==> config.mk <==
export PLATFORM = ihp-sg13g2
export DESIGN_NAME = detector
export DESIGN_NICKNAME = d
export VERILOG_FILES = /design/src/rtl/detector_pkg.sv /design/src/rtl/detector.sv
export SDC_FILE = /design/constraint.sdc
export NUM_CORES = 1
export LEC_CHECK = 0
export ABC_AREA = 1
export BUFFER_PORTS_ARGS = -buffer_cell sg13g2_buf_1
export CAP_MARGIN = 20
export CORE_AREA = 24 24 87 90
export DETAILED_ROUTE_END_ITERATION = 12
export DIE_AREA = 0 0 111 114
export PLACE_DENSITY = 0.3
export SLEW_MARGIN = 20
export SYNTH_ARGS = -nofsm -noshare
export SYNTH_HDL_FRONTEND = slang
export SYNTH_SLANG_ARGS = --single-unit
export TNS_END_PERCENT = 5
==> constraint.sdc <==
create_clock -name clk -period 1.7 [get_ports clk]
set_input_delay 0.17 -clock clk [delete_from_list [all_inputs] [get_ports clk]]
set_output_delay 0.17 -clock clk [all_outputs]
set_load 0.01 [all_outputs]
==> src/rtl/detector_pkg.sv <==
// Shared types and elaboration-time helpers for the serial pattern detector.
// Latency: n/a (types and constant functions only).
// Backpressure: n/a.
package detector_pkg;

   // State encodes how many leading pattern bits have been matched so far.
   typedef enum logic [2:0] {
      S0 = 3'd0,
      S1 = 3'd1,
      S2 = 3'd2,
      S3 = 3'd3,
      S4 = 3'd4
   } state_t;

   localparam logic [3:0] DEFAULT_PATTERN = 4'b0110;

   // Transition table indexed by {state, x}; entries for unused encodings 5..7
   // point back into the S0 row so a corrupted state recovers on the next edge.
   typedef logic [15:0][2:0] trans_t;

   // Longest suffix of (matched prefix, x) that is also a prefix of pattern.
   // Pattern MSB is the first bit received. From S4 the matched prefix is the
   // whole pattern when overlapping, otherwise matching restarts from nothing.
   function automatic state_t next_state(input logic [3:0] pattern,
                                         input state_t     st,
                                         input logic       x,
                                         input logic       overlap);
      int k;
      int pat;
      int v;
      int best;
      k = int'(st);
      if (k > 4 || (k == 4 && !overlap)) k = 0;
      pat  = int'(pattern);
      // v holds the k matched bits followed by x, i.e. k+1 bits, newest in LSB.
      v    = ((pat >> (4 - k)) << 1) | int'(x);
      best = 0;
      for (int l = 1; l <= 4; l++) begin
         if (l <= k + 1 && ((v & ((1 << l) - 1)) == (pat >> (4 - l))))
            best = l;
      end
      return state_t'(best[2:0]);
   endfunction

   function automatic trans_t build_table(input logic [3:0] pattern,
                                          input logic       overlap);
      trans_t     t;
      logic [3:0] idx;
      t = '0;
      for (int i = 0; i < 16; i++) begin
         idx    = 4'(i);
         t[idx] = next_state(pattern, state_t'(idx[3:1]), idx[0], overlap);
      end
      return t;
   endfunction

endpackage

==> src/rtl/detector.sv <==
// Serial 4-bit pattern detector (Moore FSM), overlapping or restart-after-match.
// Latency: z high in the cycle after the edge that samples the last pattern bit.
// Backpressure: none; one bit consumed every clk edge while reset is low.
//
// Ports:
//   x     - serial data bit, sampled on rising clk
//   clk   - rising-edge clock
//   reset - asynchronous, active-high; forces state S0 and z low
//   z     - detection flag, decoded from the state register only
module detector
   import detector_pkg::*;
#(
   parameter logic [3:0] PATTERN = DEFAULT_PATTERN,
   parameter bit         OVERLAP = 1'b1
) (
   input  logic x,
   input  logic clk,
   input  logic reset,
   output logic z
);

   // Whole next-state function resolved at elaboration; runtime logic is a
   // 16-entry lookup on {state, x}.
   localparam trans_t TABLE = build_table(PATTERN, OVERLAP);

   state_t state;
   state_t state_nxt;

   always_ff @(posedge clk or posedge reset) begin
      if (reset) state <= S0;
      else       state <= state_nxt;
   end

   always_comb begin
      state_nxt = S0;
      z         = 1'b0;
      state_nxt = state_t'(TABLE[{state, x}]);
      z         = (state == S4);
   end

endmodule

Word-level counts from Yosys, hierarchy flattened:

Memories as Yosys holds them, arrays and structs flattened. A register that Yosys moved wholly into a read port is not among the register bits.
Cells that the tools add are included.

* input port bits: 3
* memories kept: 1
* bits in registers: 0
* output and inout bits: 1
* memory bits (read-only): 48

Memory list
* (no name shown): depth 16, bits a word 3, read ports 1, clocked after memory_dff 1, wr ports 0, line detector.sv:37 `state_nxt = state_t'(TABLE[{state, x}]);`

* equality and inequality tests: 1

Operator list (count)
* == test 3 bit (second input constant): 1

Logic depth before layout (Yosys ltp):

Gate-level depths: netlist (run 1).

* word-level depth: 1
* depth in mapped cells: 5
* depth with buffers taken out: 5

Worst setup path after synthesis (run 1):

No wires, ideal clock.

* path kind: reg-to-reg
* start point: reg state[1]
* end point: reg state[1]
* setup slack: 1.172 ns
* library setup time: 0.120 ns
* data arrival time: 0.409 ns
* cell stages (with the launch flop): 5
* data required time: 1.580 ns
* path buffers: 0
* cells stage by stage: dfrbpq_1 nor2_2 nand2_2 nor2b_1 nor2b_1

RTL lines
* start: declaration: line detector.sv:26 `state_t state;`

Worst setup path in the final report (run 1):

* start point: reg state[1]
* end point: out z

* longest elaborated chain between the ends: 1

RTL lines
* == test 3 bit: line detector.sv:38 `z = (state == S4);`
* end: declaration: line detector.sv:19 `output logic z`

No other way between the ends.

==> results.yml, run 1 <==
clock_network:
  cts_tree: "done"
  postCtsSetupRepairBufs: 0
  numCtsBuffers: 3
  post_cts_resized: 0
  clock_latency_ns: 0.13
  htree_levels: 1
  hold_buffers: 0
  cts_buffer_depth: 2
  cts_root_buffer: "buf_2"
  clkTransAtPathRegs_ns: 0.03
  cts.sinks: 3
synth:
  synth-simple-area-share_pct: 31.04
  syn_area_per_cell_um2: 15.48
  yosysSeqAreaShare_pct: 55.87
  synth.ff_latch_count: 3
  synth-compound-area-share_pct: 4.124
  syn-num-nets: 20
  synth_xor_xnor_area_share_pct: 0
  synth_cell_type_count: 10
  syn-instance-count: 17
  syn_area_um2: 263.1
  ys_warn_count: 1
  synth_comb_area_leader: "simple AND/OR/NAND/NOR gates"
  synth_mux_area_share_pct: 0
floorplanning:
  core_region_area_mm2: 0.003803
  dieWidth_um: 111
  io_pins: 4
  die_height_um: 114
  tapCellCount: 0
  rows: 16
  start_util_pct: 6.918
  design.die.area_mm2: 0.01265
min_path:
  min_to: "state[2]$_DFF_PP0_"
  worstHoldStart: "x"
  hold_path_depth: 2
  min_path_type: "in -> reg"
setup_path:
  r2r_end: "state[1]$_DFF_PP0_"
  worst_setup_path_end_kind: "output pin"
  path_delay_family: "flip-flops"
  crit_chain: "nor2_2, nand2_2, inv_1, buf_1"
  start_kind: "register"
  cp.arrival_ns: 0.59
  crit_fanout: 3
  rr_startpoint: "state[1]$_DFF_PP0_"
  slowest_delay_ns: 0.20
  critPathKind: "reg -> out"
  rr_worst_depth: 4
  cp_slowest_cell: "dfrbpq_1"
  worst-path-buf-inv: 2
  reg2reg_slack_ns: 1.12
  cp.required_ns: 1.53
timing:
  finalHoldViolCount: 0
  fin_tns_setup_ns: 0
  drv_fanout: 0
  setup_viol: 0
  min_period_ns: 0.7593
  tightest_slew_ns: 0.08713
  fin_skew_ns: 0.001019
  slew_viol_final: 0
  timing.fmax_mhz: 1317
  final.period_utilization_pct: 44.67
  rsz0062_at_grt: "false"
  max_slew_margin_pct: 96.53
layout:
  n_fill_cell: 307
  largest_reg_flops: 3
  regMostFlops: "state"
  fin_cells: 24
  antenna_cells: 0
  utilization_pct: 8.349
  nets: 28
  drive_gt1_share_pct: 29.17
  multiInputGateArea_um2: 92.53
  syn_to_final_growth_pct: 20.69
  register_area_um2: 147.0
  reg.largest.list: "state x3"
routing:
  first_pass_iters: 2
  drc: 0
  drt_wl_total_um: 480
  wl_metal3_um: 279
  via_count: 121
  final_antenna_net_count: 0
  wl_metal2_um: 200
  wl_metal4_um: 0
  vias_per_cell: 5.042
  drtIter0Drc: 2
  wl_per_cell_um: 20.00
place:
  hpwl_um: 398.9
  dp_cells: 20
  gp_congestion: 0.4605
  port_buffers: 3
power:
  p_per_area_mw_per_mm2: 686.8
  peakVddDrop_mv: 0.6070
  p_leak_nw: 214.8
global_routing:
  antenna_found_initial: 0
  grt_max_degree: 4
  grt.overflow.total: 0
  grt_pass1_wl_um: 835
  grt_use_total_pct: 0.7477
  grt_pass1_vias: 138
status:
  outcome: "completed"
flow_run:
  drv_cap: 0
==> cell usage after synthesis <==
cell type	n	share of area [%]
inv_2	1	2.8
nor3_1	1	3.4
nand2_2	2	8.3
nor2_2	1	4.1
dfrbpq_1	3	56
nor2_1	1	2.8
nor2b_1	2	6.9
a22oi_1	1	4.1
inv_1	3	6.2
nand2_1	2	5.5
==> how the worst max path moves through the flow <==
stage / start / to / slack, ns / cells after the start
4_1_cts: state[1]$_DFF_PP0_ / z / 0.92 / 4
3_3_place_gp: state[1]$_DFF_PP0_ / z / 1.07 / 4
6_report: state[1]$_DFF_PP0_ / z / 0.94 / 4
2_1_floorplan: state[1]$_DFF_PP0_ / state[1]$_DFF_PP0_ / 1.17 / 4
5_1_grt: state[1]$_DFF_PP0_ / z / 0.87 / 4
3_5_place_dp: state[1]$_DFF_PP0_ / z / 1.08 / 4
==> through the flow <==
step	instance area, µm²	hold slack [ns]	total power [W]	setup WS, ns
6_report	317.5	0.1892	0.0002181	0.9407
5_1_grt	317.5	0.1885	0.0002359	0.8694
4_1_cts	317.5	0.1898	0.0002211	0.9183
3_5_place_dp	284.9	0.3017	0.0001615	1.076
3_3_place_gp	284.9	0.3034	0.0001621	1.073
2_1_floorplan	263.1	0.2281	0.0001525	1.172
==> cell families after synthesis <==
kind of cell,after synthesis
AND/OR/NAND/NOR,9
buffers and inverters,4
flip-flops,3
AO/OA/AOI/OAI,1
==> per-layer routing <==
layer	GRT usage, %	share of wire, %	vias to the layer above
Metal2	1.311	42	55
Metal4	0	0	0
Metal1	-	-	66
Metal3	1.620	58	0
Metal5	0	0	-
==> area by class of cell <==
class / count / share of cell area [%]
inverter: 4 / 7.429
sequential: 3 / 46.29
multi-input combinational: 10 / 29.14
timing repair buffer: 3 / 6.857
clock buffer: 3 / 8.571
clock inverter: 1 / 1.714
==> power by group <==
part / switching (W) / total, W / internal, W
Combinational: 0.0000172 / 0.0000311 / 0.0000139
Clock: 0.0000215 / 0.0000578 / 0.0000361
Sequential: 0.0000110 / 0.000129 / 0.000118
Total: 0.0000497 / 0.000218 / 0.000168
==> cells in the final DEF, fill, tap and decap left out <==
| master | instances |
|---|---|
| nor2_2 | 1 |
| nor2_1 | 1 |
| buf_2 | 3 |
| a22oi_1 | 1 |
| buf_1 | 3 |
| nor2b_1 | 2 |
| dfrbpq_1 | 3 |
| inv_2 | 1 |
| inv_1 | 4 |
| nand2_2 | 2 |
| nand2_1 | 2 |
| nor3_1 | 1 |
==> worst reg2reg max path: cells and delay by family (launching register included) <==
kind | cells | stage delay (ns)
DFF | 1 | 0.20
and+or+nand+nor | 4 | 0.25
Power figures use the tool's default switching activity.
==> inputs of run 2 (changes only) <==
Clock period 1.7 ns to 0.8 ns, I/O delays scaled along.
==> run 2 against run 1 <==
Clock power is 120% higher; first-iteration DRC count rose by 100%; clock skew rose by 0.0016 ns.
==> results.yml, run 2 (synthesis results as in run 1) <==
timing:
  finalHoldViolCount: 0
  slew_viol_final: 0
  setup_viol: 0
  min_period_ns: 0.6694
  fin_tns_setup_ns: 0
  tightest_slew_ns: 0.08865
  timing.fmax_mhz: 1494
  final.period_utilization_pct: 83.68
  drv_fanout: 0
  rsz0062_at_grt: "false"
  max_slew_margin_pct: 96.46
  fin_skew_ns: 0.002598
setup_path:
  rr_startpoint: "state[1]$_DFF_PP0_"
  cp_slowest_cell: "dfrbpq_1"
  r2r_end: "state[1]$_DFF_PP0_"
  path_delay_family: "flip-flops"
  start_kind: "register"
  reg2reg_slack_ns: 0.22
  slowest_delay_ns: 0.20
  worst_setup_path_end_kind: "output pin"
  critPathKind: "reg -> out"
  setup.worst_path.end: "z"
  worst-path-stages: 4
  rr_worst_depth: 4
  crit_fanout: 3
  cp.arrival_ns: 0.59
  crit_start: "state[1]$_DFF_PP0_"
  cp.required_ns: 0.72
  crit_chain: "nor2_2, nand2_2, inv_1, buf_1"
  worst-path-buf-inv: 2
floorplanning:
  rows: 16
  design.die.area_mm2: 0.01265
  core_region_area_mm2: 0.003803
  tapCellCount: 0
  start_util_pct: 6.918
  dieWidth_um: 111
  io_pins: 4
  die_height_um: 114
routing:
  via_count: 114
  wl_per_cell_um: 19.83
  final_antenna_net_count: 0
  drt_wl_total_um: 476
  drc: 0
  wl_metal4_um: 0
  vias_per_cell: 4.750
  wl_metal2_um: 219
  first_pass_iters: 3
  wl_metal3_um: 257
  drtIter0Drc: 4
flow_run:
  drv_cap: 0
global_routing:
  grt_max_degree: 4
  grt_pass1_vias: 127
  grt_pass1_wl_um: 806
  grt_use_total_pct: 0.7724
  grt.overflow.total: 0
  antenna_found_initial: 0
place:
  port_buffers: 3
  gp_congestion: 0.4602
  hpwl_um: 384.6
power:
  p_leak_nw: 215.6
  peakVddDrop_mv: 1.164
  p_per_area_mw_per_mm2: 1466
layout:
  syn_to_final_growth_pct: 20.69
  n_fill_cell: 307
  antenna_cells: 0
  mostFrequentLayoutCell: "inv_1"
  final_cell_mix: "4 x inv_1, 3 x buf_2, 3 x buf_1, 3 x dfrbpq_1"
  register_area_um2: 147.0
  utilization_pct: 8.349
  regMostFlops: "state"
  nets: 28
  largest_reg_flops: 3
  multiInputGateArea_um2: 92.53
  drive_gt1_share_pct: 29.17
  reg.largest.list: "state x3"
min_path:
  min_path_type: "in -> reg"
  worstHoldStart: "x"
status:
  outcome: "completed"
clock_network:
  hold_buffers: 0
  numCtsBuffers: 3
  clock_latency_ns: 0.14
  clkTransAtPathRegs_ns: 0.03
  post_cts_resized: 0
  postCtsSetupRepairBufs: 0
  cts_buffer_depth: 2
  cts_root_buffer: "buf_2"
  htree_levels: 1
  cts.sinks: 3
  cts_tree: "done"
## run 2: worst min path at each step
stage | endpoint | cells past startpoint
6_report | state[2]$_DFF_PP0_ | 2
5_1_grt | state[2]$_DFF_PP0_ | 2
3_3_place_gp | state[2]$_DFF_PP0_ | 2
4_1_cts | state[2]$_DFF_PP0_ | 2
2_1_floorplan | state[2]$_DFF_PP0_ | 1
3_5_place_dp | state[2]$_DFF_PP0_ | 2
## run 2: final cells by class
| class | count | share of cell area, % |
|---|---|---|
| clock buffer | 3 | 8.571 |
| clock inverter | 1 | 1.714 |
| inverter | 4 | 7.429 |
| multi-input combinational | 10 | 29.14 |
| sequential | 3 | 46.29 |
| timing repair buffer | 3 | 6.857 |
## run 2: metal layers
layer / track usage (%) / vias up / part of all wire, %
Metal1: - / 67 / -
Metal2: 1.697 / 47 / 46
Metal3: 1.421 / 0 / 54
Metal4: 0 / 0 / 0
Metal5: 0 / - / 0
## run 2: where the power goes
group	internal, W	switching, W
registers	0.000251	0.0000216
logic	0.0000295	0.0000360
clock network	0.0000768	0.0000503
## run 2: metrics by stage
stage          setup WS (ns)  hold WS, ns  cell area, µm²  std cells  total power, W
6_report              0.1306      0.09219           317.5         24       0.0004654
3_5_place_dp          0.2230       0.2494           284.9         20       0.0003420
4_1_cts               0.1039      0.09419           317.5         24       0.0004721
2_1_floorplan         0.2716       0.1381           263.1         17       0.0003240
5_1_grt              0.06122      0.09559           317.5         24       0.0005050
3_3_place_gp          0.2210       0.2511           284.9         20       0.0003449
